--- src/rtl/fwd_hazard_scoreboard_if.sv ---
// ID-stage hazard bus: instruction fields in, operand selects / stall out.
interface fwd_hazard_scoreboard_if #(
  parameter int unsigned REG_AW = 5,
  parameter int unsigned SEL_W  = 3,
  parameter int unsigned CNT_W  = 16
);
  logic              ID_Valid;
  logic              Flush;
  logic [REG_AW-1:0] ID_Rs;
  logic [REG_AW-1:0] ID_Rt;
  logic              UsesRs;
  logic              UsesRt;
  logic              UseShamt;
  logic              UseImmed;
  logic [REG_AW-1:0] ID_Rw;
  logic              ID_RegWrite;
  logic              ID_MemRead;
  logic [SEL_W-1:0]  AluSelA;
  logic [SEL_W-1:0]  AluSelB;
  logic [SEL_W-1:0]  StoreSel;
  logic              Stall;
  logic [CNT_W-1:0]  StallCount;

  // ID stage side: supplies the decoded instruction, consumes the selects
  modport master (
    output ID_Valid, Flush, ID_Rs, ID_Rt, UsesRs, UsesRt, UseShamt, UseImmed,
           ID_Rw, ID_RegWrite, ID_MemRead,
    input  AluSelA, AluSelB, StoreSel, Stall, StallCount
  );

  // Hazard unit side
  modport slave (
    input  ID_Valid, Flush, ID_Rs, ID_Rt, UsesRs, UsesRt, UseShamt, UseImmed,
           ID_Rw, ID_RegWrite, ID_MemRead,
    output AluSelA, AluSelB, StoreSel, Stall, StallCount
  );
endinterface

--- src/rtl/fwd_hazard_scoreboard.sv ---
// Forwarding / load-use hazard unit: shift-register scoreboard of in-flight
// destinations (slot 0 = EX), youngest-match operand selects and load-use stall.
module fwd_hazard_scoreboard #(
  parameter int unsigned REG_AW   = 5,
  parameter int unsigned DEPTH    = 3,
  parameter int unsigned LOAD_RDY = 1,
  parameter int unsigned SEL_W    = 3,
  parameter int unsigned CNT_W    = 16
) (
  input logic                   CLK,
  input logic                   Reset_L,
  fwd_hazard_scoreboard_if.slave bus
);

  typedef struct packed {
    logic              valid;
    logic [REG_AW-1:0] rw;
    logic              regwrite;
    logic              load;
  } slot_t;

  localparam logic [SEL_W-1:0] SEL_EXT = SEL_W'(DEPTH + 1);

  slot_t            slot_q [DEPTH];
  slot_t            slot_d [DEPTH];
  logic [CNT_W-1:0] cnt_q;
  logic [CNT_W-1:0] cnt_d;

  logic             hit_rs, rdy_rs, hit_rt, rdy_rt;
  logic [SEL_W-1:0] sel_rs, sel_rt;
  logic             blk_a, blk_b, stall;

  // Youngest matching producer for Rs and Rt; the first hit found while
  // scanning upward from slot 0 masks any older duplicates.
  always_comb begin
    hit_rs = 1'b0;
    rdy_rs = 1'b0;
    sel_rs = '0;
    hit_rt = 1'b0;
    rdy_rt = 1'b0;
    sel_rt = '0;
    for (int unsigned k = 0; k < DEPTH; k++) begin
      if (!hit_rs && slot_q[k].valid && slot_q[k].regwrite &&
          slot_q[k].rw == bus.ID_Rs && slot_q[k].rw != '0) begin
        hit_rs = 1'b1;
        sel_rs = SEL_W'(k + 1);
        rdy_rs = !slot_q[k].load || (k >= LOAD_RDY);
      end
      if (!hit_rt && slot_q[k].valid && slot_q[k].regwrite &&
          slot_q[k].rw == bus.ID_Rt && slot_q[k].rw != '0) begin
        hit_rt = 1'b1;
        sel_rt = SEL_W'(k + 1);
        rdy_rt = !slot_q[k].load || (k >= LOAD_RDY);
      end
    end
  end

  // Stall when a read operand's youngest producer is a load not yet forwardable
  always_comb begin
    blk_a = bus.UsesRs && !bus.UseShamt && hit_rs && !rdy_rs;
    blk_b = bus.UsesRt && hit_rt && !rdy_rt;
    stall = bus.ID_Valid && !bus.Flush && (blk_a || blk_b);
  end

  assign bus.AluSelA    = bus.UseShamt ? SEL_EXT : ((hit_rs && rdy_rs) ? sel_rs : '0);
  assign bus.AluSelB    = bus.UseImmed ? SEL_EXT : ((hit_rt && rdy_rt) ? sel_rt : '0);
  assign bus.StoreSel   = sel_rt;
  assign bus.Stall      = stall;
  assign bus.StallCount = cnt_q;

  // Next scoreboard contents: age every slot; stalled or flushed ID enters as a bubble
  always_comb begin
    slot_d[0].valid    = bus.ID_Valid && !bus.Flush && !stall;
    slot_d[0].rw       = bus.ID_Rw;
    slot_d[0].regwrite = bus.ID_RegWrite;
    slot_d[0].load     = bus.ID_MemRead;
    for (int unsigned k = 1; k < DEPTH; k++) begin
      slot_d[k] = slot_q[k-1];
    end
    cnt_d = (stall && cnt_q != '1) ? cnt_q + CNT_W'(1) : cnt_q;
  end

  // Scoreboard and saturating stall counter registers, synchronous active-low reset
  always_ff @(posedge CLK) begin
    if (!Reset_L) begin
      for (int unsigned k = 0; k < DEPTH; k++) begin
        slot_q[k] <= '0;
      end
      cnt_q <= '0;
    end else begin
      for (int unsigned k = 0; k < DEPTH; k++) begin
        slot_q[k] <= slot_d[k];
      end
      cnt_q <= cnt_d;
    end
  end

endmodule

--- src/flat_wrapper.sv ---
// flat-port wrapper written by rule: the top's interface ports become plain ports
module fwd_hazard_scoreboard_flat 
#(
  parameter int unsigned REG_AW   = 5,
  parameter int unsigned DEPTH    = 3,
  parameter int unsigned LOAD_RDY = 1,
  parameter int unsigned SEL_W    = 3,
  parameter int unsigned CNT_W    = 16
)
  (CLK, Reset_L, bus_ID_Valid, bus_Flush, bus_ID_Rs, bus_ID_Rt, bus_UsesRs, bus_UsesRt, bus_UseShamt, bus_UseImmed, bus_ID_Rw, bus_ID_RegWrite, bus_ID_MemRead, bus_AluSelA, bus_AluSelB, bus_StoreSel, bus_Stall, bus_StallCount);
  fwd_hazard_scoreboard_if #(.REG_AW(REG_AW), .SEL_W(SEL_W), .CNT_W(CNT_W)) bus_i ();
  input logic CLK;
  input logic Reset_L;
  input wire logic [$bits(bus_i.ID_Valid)-1:0] bus_ID_Valid;
  input wire logic [$bits(bus_i.Flush)-1:0] bus_Flush;
  input wire logic [$bits(bus_i.ID_Rs)-1:0] bus_ID_Rs;
  input wire logic [$bits(bus_i.ID_Rt)-1:0] bus_ID_Rt;
  input wire logic [$bits(bus_i.UsesRs)-1:0] bus_UsesRs;
  input wire logic [$bits(bus_i.UsesRt)-1:0] bus_UsesRt;
  input wire logic [$bits(bus_i.UseShamt)-1:0] bus_UseShamt;
  input wire logic [$bits(bus_i.UseImmed)-1:0] bus_UseImmed;
  input wire logic [$bits(bus_i.ID_Rw)-1:0] bus_ID_Rw;
  input wire logic [$bits(bus_i.ID_RegWrite)-1:0] bus_ID_RegWrite;
  input wire logic [$bits(bus_i.ID_MemRead)-1:0] bus_ID_MemRead;
  output wire logic [$bits(bus_i.AluSelA)-1:0] bus_AluSelA;
  output wire logic [$bits(bus_i.AluSelB)-1:0] bus_AluSelB;
  output wire logic [$bits(bus_i.StoreSel)-1:0] bus_StoreSel;
  output wire logic [$bits(bus_i.Stall)-1:0] bus_Stall;
  output wire logic [$bits(bus_i.StallCount)-1:0] bus_StallCount;
  assign bus_i.ID_Valid = bus_ID_Valid;
  assign bus_i.Flush = bus_Flush;
  assign bus_i.ID_Rs = bus_ID_Rs;
  assign bus_i.ID_Rt = bus_ID_Rt;
  assign bus_i.UsesRs = bus_UsesRs;
  assign bus_i.UsesRt = bus_UsesRt;
  assign bus_i.UseShamt = bus_UseShamt;
  assign bus_i.UseImmed = bus_UseImmed;
  assign bus_i.ID_Rw = bus_ID_Rw;
  assign bus_i.ID_RegWrite = bus_ID_RegWrite;
  assign bus_i.ID_MemRead = bus_ID_MemRead;
  assign bus_AluSelA = bus_i.AluSelA;
  assign bus_AluSelB = bus_i.AluSelB;
  assign bus_StoreSel = bus_i.StoreSel;
  assign bus_Stall = bus_i.Stall;
  assign bus_StallCount = bus_i.StallCount;
  fwd_hazard_scoreboard #(.REG_AW(REG_AW), .DEPTH(DEPTH), .LOAD_RDY(LOAD_RDY), .SEL_W(SEL_W), .CNT_W(CNT_W)) u_core (.CLK(CLK), .Reset_L(Reset_L), .bus(bus_i));
endmodule
--- config.mk ---
export PLATFORM = asap7
export DESIGN_NAME = fwd_hazard_scoreboard_flat
export DESIGN_NICKNAME = d
export VERILOG_FILES = /design/src/rtl/fwd_hazard_scoreboard_if.sv /design/src/rtl/fwd_hazard_scoreboard.sv /design/src/flat_wrapper.sv
export SDC_FILE = /design/constraint.sdc
export NUM_CORES = 1
export LEC_CHECK = 0
export BUFFER_PORTS_ARGS = -buffer_cell BUFx2_ASAP7_75t_R
export CAP_MARGIN = 20
export CORE_ASPECT_RATIO = 0.5
export CORE_UTILIZATION = 51
export CORNER = TC
export DETAILED_ROUTE_END_ITERATION = 10
export PLACE_DENSITY = 0.78
export SETUP_SLACK_MARGIN = 5.0
export SLEW_MARGIN = 20
export SYNTH_ARGS = -nofsm -noshare
export SYNTH_HDL_FRONTEND = slang
export SYNTH_SLANG_ARGS = --single-unit
--- constraint.sdc ---
# times in ps, capacitances in fF
create_clock -name CLK -period 304 [get_ports CLK]
set_clock_uncertainty 10 [all_clocks]
set_input_delay 76 -clock CLK [delete_from_list [all_inputs] [get_ports CLK]]
set_output_delay 76 -clock CLK [all_outputs]
set_load 0.5 [all_outputs]
==> results of run 1 <==
## cell usage in the layout, fill, tap and decap left out, types with 4 or more instances in the layout
cell,n
XNOR2x2_ASAP7_75t_R,16
INVx1_ASAP7_75t_R,24
NOR2x1_ASAP7_75t_R,18
AND5x1_ASAP7_75t_R,5
OR2x2_ASAP7_75t_R,4
NAND2x1_ASAP7_75t_R,5
OR4x1_ASAP7_75t_R,9
BUFx3_ASAP7_75t_R,51
BUFx6f_ASAP7_75t_R,14
AND2x2_ASAP7_75t_R,12
DFFHQNx1_ASAP7_75t_R,36
BUFx4_ASAP7_75t_R,5
AND4x1_ASAP7_75t_R,9
OA21x2_ASAP7_75t_R,5
XOR2x2_ASAP7_75t_R,17
OR3x1_ASAP7_75t_R,21
AOI21x1_ASAP7_75t_R,6
AND3x1_ASAP7_75t_R,13
OA31x2_ASAP7_75t_R,5
XNOR2x1_ASAP7_75t_R,4
BUFx2_ASAP7_75t_R,42
## sequential cells by signal, summed over array words and instances (netlist names)
name	cells
u_core.bus.StallCount	16
u_core.slot_q	22
## power breakdown
group | switching, mW | leakage [nW] | internal [mW]
clock network | 0.0539 | 0.878 | 0.0346
logic | 0.0224 | 35.4 | 0.0360
registers | 0.00386 | 8.53 | 0.150
total | 0.0802 | 44.8 | 0.220
## through the flow
step	util, %	hold WS, ps	cell area, um^2	worst slack (ps)	instances
after global placement	63.9	46.3	42.4	-46.6	373
after CTS	68.0	22.9	45.2	-80.0	399
final	68.6	23.3	45.6	-79.2	400
after global routing	68.6	21.1	45.6	-87.0	400
after detailed placement	63.9	46.8	42.4	-48.2	373
after floorplan	-	44.2	35.3	-12.1	255
## worst max path at each step
stage / from / end / slack (ps) / cells after the start
floorplan: u_core.slot_q[0][5]$_SDFF_PN0_ / bus_Stall / -12 / 6
global placement: bus_ID_Rt[4] / bus_AluSelB[0] / -47 / 7
detailed placement: bus_ID_Rt[4] / bus_AluSelB[0] / -48 / 7
CTS: u_core.slot_q[0][21]$_SDFF_PN0_ / bus_AluSelA[0] / -80 / 6
global route: u_core.slot_q[0][21]$_SDFF_PN0_ / bus_AluSelA[0] / -87 / 6
finish: u_core.slot_q[0][21]$_SDFF_PN0_ / bus_AluSelA[0] / -79 / 6
## worst max-delay path, stage by stage (launching register included)
cell	delay, ps
DFFHQNx1_ASAP7_75t_R	69
XNOR2x2_ASAP7_75t_R	41
OR3x1_ASAP7_75t_R	28
OR4x1_ASAP7_75t_R	40
OR3x1_ASAP7_75t_R	33
AOI21x1_ASAP7_75t_R	13
BUFx3_ASAP7_75t_R	17
## cell usage after synthesis (4+ instances only)
library cell | number | area [um^2]
OR2x2_ASAP7_75t_R | 4 | 0.350
INVx1_ASAP7_75t_R | 24 | 1.05
DFFHQNx1_ASAP7_75t_R | 38 | 11.1
XNOR2x2_ASAP7_75t_R | 16 | 2.57
AND5x1_ASAP7_75t_R | 5 | 0.583
NOR2x1_ASAP7_75t_R | 18 | 1.57
OA21x2_ASAP7_75t_R | 5 | 0.510
BUFx2_ASAP7_75t_R | 7 | 0.510
XOR2x2_ASAP7_75t_R | 17 | 2.73
XNOR2x1_ASAP7_75t_R | 4 | 0.700
OA31x2_ASAP7_75t_R | 5 | 1.09
AND2x2_ASAP7_75t_R | 13 | 1.14
OR4x1_ASAP7_75t_R | 9 | 0.919
AND4x1_ASAP7_75t_R | 9 | 0.919
OR3x1_ASAP7_75t_R | 21 | 1.84
NAND2x1_ASAP7_75t_R | 5 | 0.437
AOI21x1_ASAP7_75t_R | 6 | 0.700
AND3x1_ASAP7_75t_R | 13 | 1.14
## kinds of logic after synthesis
| group | share of synthesized area [%] |
|---|---|
| flip-flops | 31.5 |
| AND/OR/NAND/NOR | 29.7 |
| buffers and inverters | 6.59 |
| XOR/XNOR | 17.0 |
| other | 0.124 |
| AO/OA/AOI/OAI | 15.1 |
## routing by layer
metal / vias up / global-route usage (%) / wire length, um
M4: 32 / 1.96 / 62
M7: - / 0 / 0
M6: 0 / 0 / 0
M1: 1085 / - / -
M3: 151 / 17.8 / 354
M2: 1431 / 19.1 / 294
M5: 0 / 3.49 / 29
## what timing repair did
item	CTS	global route
setup buffers	16	2
setup endpoints to repair	18	23
cloned	2	0
pin swaps	22	9
resized for setup	15	7
## area by class of cell
class / count / area [um^2] / area share (%)
repair buffers: 107 / 9.56 / 21.0
multi-input cells: 180 / 21.8 / 47.9
flip-flops and latches: 38 / 11.1 / 24.4
tie cells: 1 / 0.0437 / 0.0960
clock buffers: 5 / 0.510 / 1.12
inverters: 24 / 1.05 / 2.30
clock inverters: 3 / 0.248 / 0.544
well taps: 42 / 1.22 / 2.69
==> qor.json, run 1 <==
{
  "status": {
    "status": "complete, but fails checks",
    "violations": "negative setup slack"
  },
  "pwr": {
    "total_leakage_power_nw": 44.8,
    "post_layout_power_mw": 0.301,
    "max-vdd-ir-drop_v": 0.00309,
    "power.density_nw_per_um2": 6600
  },
  "detailed_routing": {
    "vias_per_cell": 6.75,
    "first_iter_violations": 37,
    "wire_per_inst_um": 1.85,
    "first_pass_iters": 2,
    "ant_nets": 0,
    "post-route-drc-count": 0,
    "vias_after_detailed_routing": 2699,
    "route.final.wire_length_um": 741
  },
  "cts": {
    "cts-root-buf": "BUFx4_ASAP7_75t_R",
    "cts_buffer_depth": 2,
    "cts_tree": "done",
    "cts.reportedPaths.clkPinSlew_ps": 24,
    "cts_made_buffers": 5,
    "htree_num_levels": 2,
    "cts.sinks": 38,
    "worstSkewPairLatency_ps": 57,
    "hold_fix_buffer_count_after_cts": 0
  },
  "layout": {
    "antennaDiodeCount": 0,
    "fillCellCount": 327,
    "finish.net_count": 382,
    "syn_to_final_growth_pct": 29.5,
    "drive_above_1_share_pct": 53.4
  },
  "synthesis": {
    "synth.net_count": 280,
    "yosysWarnings": 2,
    "synth_sequential_area_ratio_pct": 31.5,
    "post_synth_num_cell_types": 38,
    "total_standard_cell_area_after_synthesis_um2": 35.2,
    "synth_instances": 255,
    "postSynthRegisterBits": 38,
    "ys.flop_type": "DFFHQNx1_ASAP7_75t_R",
    "async_flop_share_pct": 0,
    "mean_area_per_synthesized_cell_um2": 0.138
  },
  "timing": {
    "final_min_period_over_clock_period_pct": 126,
    "period_minus_slack_ps": 383,
    "slew_headroom_pct": 78.6,
    "final-max-slew-violation-count": 0,
    "fin_tns_setup_ps": -605,
    "maxClockFrequency_ghz": 2.61,
    "worst_slack_ps": -79.2,
    "timing.final.setup_violations": 20,
    "rsz0062_at_grt": "yes",
    "hold_viol": 0,
    "worst_pin_slew_ps": 68.4
  },
  "setup_path": {
    "regToRegSetupSlack_ps": -13,
    "worst_r2r_path_depth": 8,
    "cp.arrival_ps": 297,
    "rr_endpoint": "u_core.bus.StallCount[13]$_SDFFE_PN0P_",
    "crit_path_max_fanout": 3,
    "timing_worst_setup_path_type": "flop to output pin",
    "setup_crit_end_kind": "output pin",
    "cp-start-kind": "flop",
    "cp_data_required_time_ps": 218,
    "r2r-start": "u_core.slot_q[0][5]$_SDFF_PN0_"
  },
  "placement": {
    "numPortBuffers": 49,
    "place_congestion": 0.548,
    "post-dp-hpwl_um": 567
  },
  "min_path": {
    "hold_start": "bus_ID_Rw[2]",
    "worst_hold_path_type": "primary input to flop",
    "worstHoldPathCells": 2,
    "min_to": "u_core.slot_q[0][4]$_SDFF_PN0_"
  },
  "floorplan": {
    "coreArea_um2": 66.4,
    "die_w_um": 13.7,
    "std_cell_rows": 21,
    "design.portCount": 51,
    "floorplan.initialDensity_pct": 53.0,
    "fp.dieH_um": 7.87,
    "die_area_um2": 108
  },
  "global_routing": {
    "grt.overflow.total": 0,
    "grt_start_max_net_pins": 23,
    "grt_first_pass_wirelength_mm": 1.19,
    "grtUsageTotal_pct": 8.67,
    "grt_pass1_vias": 2620
  },
  "job": {
    "drv.max_cap_violation_count": 0
  }
}
No activity file was read; power rests on OpenSTA's default activity.
==> run 2, diff against run 1 <==
--- a/config.mk
+++ b/config.mk
@@ -8,10 +8,9 @@
 export BUFFER_PORTS_ARGS = -buffer_cell BUFx2_ASAP7_75t_R
 export CAP_MARGIN = 20
 export CORE_ASPECT_RATIO = 0.5
-export CORE_UTILIZATION = 51
+export CORE_UTILIZATION = 30
 export CORNER = TC
 export DETAILED_ROUTE_END_ITERATION = 10
-export PLACE_DENSITY = 0.78
 export SETUP_SLACK_MARGIN = 5.0
 export SLEW_MARGIN = 20
 export SYNTH_ARGS = -nofsm -noshare
==> constraint.sdc (replaced) <==
# times in ps, capacitances in fF
create_clock -name CLK -period 475 [get_ports CLK]
set_clock_uncertainty 10 [all_clocks]
set_input_delay 118.75 -clock CLK [delete_from_list [all_inputs] [get_ports CLK]]
set_output_delay 118.75 -clock CLK [all_outputs]
set_load 0.5 [all_outputs]
==> run 2 against run 1 <==
  * Utilization fell by 33 points
  * Worst setup slack improved by 110 ps
  * Clock power fell by 3.4%
  * Critical path depth rose by 1
  * Count of clock-buffer cells in the layout rose by 3
  * Cell area fell by 11%
  * Non-clock buffer count fell by 55
  * Combinational power fell by 53%
  * Sequential share of layout area rose by 2.9 points
  * The run now ends clean
  * Register-to-register slack improved by 140 ps
  * Wire length fell by 0.54%
  * Critical path type is now primary input to output pin
==> qor.json, run 2 (synthesized netlist as in run 1, its figures left out) <==
{
  "cts": {
    "cts_made_buffers": 5,
    "cts.reportedPaths.clkPinSlew_ps": 24,
    "cts_repair_resize_count": 0,
    "postCtsSetupRepairBufs": 0,
    "cts_tree": "done",
    "worstSkewPairLatency_ps": 56,
    "cts.sinks": 38,
    "hold_fix_buffer_count_after_cts": 0,
    "cts-root-buf": "BUFx4_ASAP7_75t_R",
    "htree_num_levels": 2,
    "cts_buffer_depth": 2
  },
  "setup_path": {
    "cp-start-kind": "primary input",
    "crit_path_max_fanout": 4,
    "setup_crit_end_kind": "output pin",
    "cp_data_required_time_ps": 346,
    "cp.arrival_ps": 317,
    "timing_worst_setup_path_type": "primary input to output pin"
  },
  "global_routing": {
    "m4_track_demand_over_resource_pct": 1.82,
    "global_route.usage.m3_pct": 10.6,
    "grtUsageTotal_pct": 5.46,
    "grt.overflow.total": 0,
    "grt_first_pass_wirelength_mm": 1.15,
    "top_usage_layer": "M2",
    "grt_pass1_vias": 2423,
    "grtUsagem2_pct": 11.9,
    "grt_start_max_net_pins": 24
  },
  "floorplan": {
    "coreArea_um2": 116,
    "design.portCount": 51,
    "std_cell_rows": 28,
    "die_w_um": 17.3,
    "floorplan.initialDensity_pct": 30.5,
    "die_area_um2": 167,
    "fp.dieH_um": 9.66
  },
  "layout": {
    "finish.cell_count_without_fillers": 359,
    "syn_to_final_growth_pct": 15.5,
    "mostFrequentLayoutCell": "BUFx2_ASAP7_75t_R",
    "max_flop_register": "u_core.slot_q",
    "drive_above_1_share_pct": 44.2,
    "fillCellCount": 536,
    "final_cell_mix": "BUFx2_ASAP7_75t_R, DFFHQNx1_ASAP7_75t_R, INVx1_ASAP7_75t_R, OR3x1_ASAP7_75t_R, NOR2x1_ASAP7_75t_R",
    "finish.net_count": 327,
    "antennaDiodeCount": 0,
    "largest_register_ffs": 22
  },
  "timing": {
    "holdWs_ps": 45.8,
    "final-max-slew-violation-count": 0,
    "worst_pin_slew_ps": 85.9,
    "hold_viol": 0,
    "fin_tns_setup_ps": 0,
    "maxClockFrequency_ghz": 2.24,
    "final_min_period_over_clock_period_pct": 93.9,
    "rsz0062_at_grt": "no",
    "slew_headroom_pct": 73.1,
    "period_minus_slack_ps": 446,
    "timing.final.setup_violations": 0,
    "worst_slack_ps": 28.8
  },
  "pwr": {
    "max-vdd-ir-drop_v": 0.00165,
    "net-switching-power_mw": 0.0479,
    "internal-power_mw": 0.165,
    "power.clock.fraction_pct": 40.2,
    "p_comb_share_pct": 13.0,
    "total_leakage_power_nw": 34.3,
    "post_layout_power_mw": 0.212,
    "net_switching_fraction_of_the_power_pct": 22.5,
    "power.density_nw_per_um2": 5220,
    "p_seq_share_pct": 46.8
  },
  "detailed_routing": {
    "vias_after_detailed_routing": 2455,
    "route.final.wire_length_um": 737,
    "vias_per_cell": 6.84,
    "post-route-drc-count": 0,
    "first_iter_violations": 26,
    "ant_nets": 0,
    "wire_per_inst_um": 2.05,
    "first_pass_iters": 4
  },
  "status": {
    "status": "completed"
  },
  "placement": {
    "place_congestion": 0.554,
    "post-dp-hpwl_um": 592,
    "numPortBuffers": 49,
    "numPlacedInstances": 351,
    "pre_cts_slack_ps": 29.9
  },
  "min_path": {
    "worst_hold_path_type": "flop to flop"
  },
  "job": {
    "drv.max_cap_violation_count": 0
  }
}
run 2: cell types whose count changed in the layout (fill, tap and decap cells not counted), sizes merged:
cell / delta
BUF: -52
INV: -3
run 2: worst max-delay path, stage by stage:
cell and delay [ps]:
BUFx2_ASAP7_75t_R 23, XNOR2x2_ASAP7_75t_R 38, OR3x1_ASAP7_75t_R 31, OR4x1_ASAP7_75t_R 42, OR3x1_ASAP7_75t_R 33, AOI21x1_ASAP7_75t_R 12, BUFx2_ASAP7_75t_R 19
run 2: stage by stage:
stage	area [um^2]	utilization, %
final	40.7	35.2
after global routing	40.7	35.2
after CTS	40.7	35.2
after detailed placement	39.4	34.1
after global placement	39.4	34.1
after floorplan	35.2	-
run 2: path summary, 6_finish.rpt:
check | from | end | slack [ps] | cells after the start
worst min-delay path | u_core.slot_q[0][9]$_SDFF_PN0_ | u_core.slot_q[0][17]$_SDFF_PN0_ | 46 | 1
worst max register to register | u_core.slot_q[0][5]$_SDFF_PN0_ | u_core.bus.StallCount[15]$_SDFFE_PN0P_ | 123 | 5
worst max-delay path | bus_ID_Rs[3] | bus_AluSelA[0] | 29 | 7
worst min register to register | u_core.slot_q[0][9]$_SDFF_PN0_ | u_core.slot_q[0][17]$_SDFF_PN0_ | 46 | 1
run 2: power by group through the flow:
stage / combinational (mW) / sequential, mW / clock [mW]
after detailed placement: 0.0276 / 0.103 / 0
after global placement: 0.0273 / 0.103 / 0
after floorplan: 0.0215 / 0.102 / 0
after global routing: 0.0287 / 0.0996 / 0.0895
final: 0.0276 / 0.0994 / 0.0855
after CTS: 0.0277 / 0.0995 / 0.0863
run 2: layout make-up:
class	count	area (um^2)	area share [%]
multi-input combinational	180	21.8	53.5
tap	56	1.63	4.02
inverter	24	1.05	2.58
clock buffer	8	1.27	3.12
sequential	38	11.1	27.2
tie	1	0.0437	0.108
timing repair buffer	52	3.83	9.43
run 2: metal layers:
| metal | vias to the layer above | wire length [um] |
|---|---|---|
| M1 | 975 | - |
| M2 | 1335 | 316 |
| M3 | 112 | 334 |
| M4 | 33 | 45 |
| M5 | 0 | 40 |
| M6 | 0 | 0 |
| M7 | - | 0 |
==> run 3, diff against run 2 <==
--- a/config.mk
+++ b/config.mk
@@ -8,6 +8,7 @@
 export BUFFER_PORTS_ARGS = -buffer_cell BUFx2_ASAP7_75t_R
 export CAP_MARGIN = 20
 export CORE_ASPECT_RATIO = 0.5
+export CORE_MARGIN = 1.5
 export CORE_UTILIZATION = 30
 export CORNER = TC
 export DETAILED_ROUTE_END_ITERATION = 10
==> run 3 against run 2 <==
  * Cell count fell by 0.56%
  * Worst hold slack got worse by 0.50 ps
  * Wire length increased by 2.7%
  * Critical endpoint unchanged
  * Sequential power about the same
  * Via count barely moved
  * Flip-flop and latch count did not move
  * Worst setup slack improved by 2.2 ps
  * Maximum frequency is 0.50% higher
==> qor.json, run 3 (synthesized netlist as in run 1, its figures left out) <==
{
  "setup_path": {
    "critical-path-max-stage-delay_ps": 42,
    "crit_path_max_fanout": 4,
    "timing.critical_path.buf_inv": 2,
    "setup_crit_end_kind": "output pin",
    "timing_worst_setup_path_type": "primary input to output pin",
    "cp-start-kind": "primary input",
    "critPathTopFamily": "simple AND/OR/NAND/NOR gates",
    "cp_data_required_time_ps": 346,
    "cp.arrival_ps": 315,
    "crit_path_top_delay_cell": "OR4x1_ASAP7_75t_R",
    "cell_chain_critical_path": "BUFx2, XNOR2x2, OR3x1, OR4x1, OR3x1, AOI21x1, BUFx2"
  },
  "timing": {
    "slew_headroom_pct": 73.3,
    "timing.final.setup_violations": 0,
    "hold_viol": 0,
    "final_min_period_over_clock_period_pct": 93.5,
    "rsz0062_at_grt": "no",
    "period_minus_slack_ps": 444,
    "final-max-slew-violation-count": 0,
    "worst_pin_slew_ps": 85.3,
    "worst_slack_ps": 31.0,
    "fin_tns_setup_ps": 0,
    "maxClockFrequency_ghz": 2.25
  },
  "global_routing": {
    "grt_first_pass_wirelength_mm": 1.19,
    "grt_pass1_vias": 2376,
    "grt_start_max_net_pins": 24,
    "grt.overflow.total": 0,
    "grtUsageTotal_pct": 4.81
  },
  "floorplan": {
    "die_area_um2": 195,
    "std_cell_rows": 27,
    "floorplan.initialDensity_pct": 31.6,
    "design.portCount": 51,
    "die_w_um": 18.3,
    "coreArea_um2": 111,
    "fp.dieH_um": 10.7
  },
  "layout": {
    "largest_register_ffs": 22,
    "finish.cell_count_without_fillers": 357,
    "max_flop_register": "u_core.slot_q",
    "final_cell_mix": "BUFx2_ASAP7_75t_R, DFFHQNx1_ASAP7_75t_R, INVx1_ASAP7_75t_R, OR3x1_ASAP7_75t_R, NOR2x1_ASAP7_75t_R",
    "final_design_area_no_fill_um2": 40.6,
    "syn_to_final_growth_pct": 15.4,
    "drive_above_1_share_pct": 44.2,
    "finish.net_count": 327,
    "antennaDiodeCount": 0,
    "mostFrequentLayoutCell": "BUFx2_ASAP7_75t_R",
    "fillCellCount": 511
  },
  "status": {
    "status": "completed"
  },
  "pwr": {
    "max-vdd-ir-drop_v": 0.00198,
    "total_leakage_power_nw": 34.3,
    "power.density_nw_per_um2": 5240
  },
  "detailed_routing": {
    "route.final.wire_length_um": 757,
    "ant_nets": 0,
    "vias_after_detailed_routing": 2457,
    "first_pass_iters": 4,
    "wire_per_inst_um": 2.12,
    "vias_per_cell": 6.88,
    "post-route-drc-count": 0,
    "first_iter_violations": 32
  },
  "cts": {
    "hold_fix_buffer_count_after_cts": 0,
    "cts_tree": "done",
    "cts.sinks": 38,
    "htree_num_levels": 2,
    "cts-root-buf": "BUFx4_ASAP7_75t_R",
    "cts_repair_resize_count": 0,
    "cts_made_buffers": 5,
    "postCtsSetupRepairBufs": 0,
    "worstSkewPairLatency_ps": 56,
    "cts_buffer_depth": 2,
    "cts.reportedPaths.clkPinSlew_ps": 24
  },
  "placement": {
    "post-dp-hpwl_um": 615,
    "numPlacedInstances": 349,
    "place_area_um2": 39.3,
    "place_congestion": 0.553,
    "numPortBuffers": 49,
    "pre_cts_slack_ps": 30.6
  },
  "job": {
    "drv.max_cap_violation_count": 0
  },
  "min_path": {
    "worst_hold_path_type": "flop to flop"
  }
}
[run 3: cell counts in the layout (fill, tap and decap cells not counted)]
Identical to the previous run, type by type.
[run 3: final timing paths]
path,slack (ps),cells after the start,from,to
worst max-delay path,31,7,bus_ID_Rs[3],bus_AluSelA[0]
worst min-delay path,45,1,u_core.slot_q[0][15]$_SDFF_PN0_,u_core.slot_q[0][23]$_SDFF_PN0_
worst max register to register,122,5,u_core.slot_q[0][5]$_SDFF_PN0_,u_core.bus.StallCount[15]$_SDFFE_PN0P_
worst min register to register,45,1,u_core.slot_q[0][15]$_SDFF_PN0_,u_core.slot_q[0][23]$_SDFF_PN0_
[run 3: final cells by class]
| type | count | area [um^2] | area share, % |
|---|---|---|---|
| Clock buffer | 8 | 1.27 | 3.12 |
| Inverter | 24 | 1.05 | 2.59 |
| Multi-Input combinational cell | 180 | 21.8 | 53.6 |
| Sequential cell | 38 | 11.1 | 27.3 |
| Tap cell | 54 | 1.57 | 3.88 |
| Tie cell | 1 | 0.0437 | 0.108 |
| Timing Repair Buffer | 52 | 3.83 | 9.44 |
[run 3: metrics by stage]
step / power [mW] / utilization [%] / hold WS (ps)
floorplan: 0.124 / - / 44.2
global placement: 0.131 / 35.3 / 46.1
detailed placement: 0.131 / 35.3 / 46.3
CTS: 0.214 / 36.4 / 45.6
global route: 0.219 / 36.4 / 47.8
finish: 0.213 / 36.4 / 45.3
[run 3: routing by layer]
metal / vias up / GRT usage (%) / wire length (um)
M7: - / 0 / 0
M3: 128 / 8.59 / 330
M4: 34 / 1.71 / 62
M1: 977 / - / -
M5: 0 / 1.93 / 38
M6: 0 / 0 / 0
M2: 1318 / 11.2 / 326
[run 3: report_power, final]
part	total (mW)	leakage [nW]	internal, mW	switching (mW)
Sequential	0.0994	8.43	0.0959	0.00354
Combinational	0.0276	24.1	0.0162	0.0114
Clock	0.0857	1.76	0.0525	0.0332
[run 3: worst reg2reg max path: stages, from the launching register on]
cell	delay [ps]
DFFHQNx1_ASAP7_75t_R	86
AND5x2_ASAP7_75t_R	56
OR3x1_ASAP7_75t_R	40
OA33x2_ASAP7_75t_R	69
OR5x1_ASAP7_75t_R	64
AOI21x1_ASAP7_75t_R	14
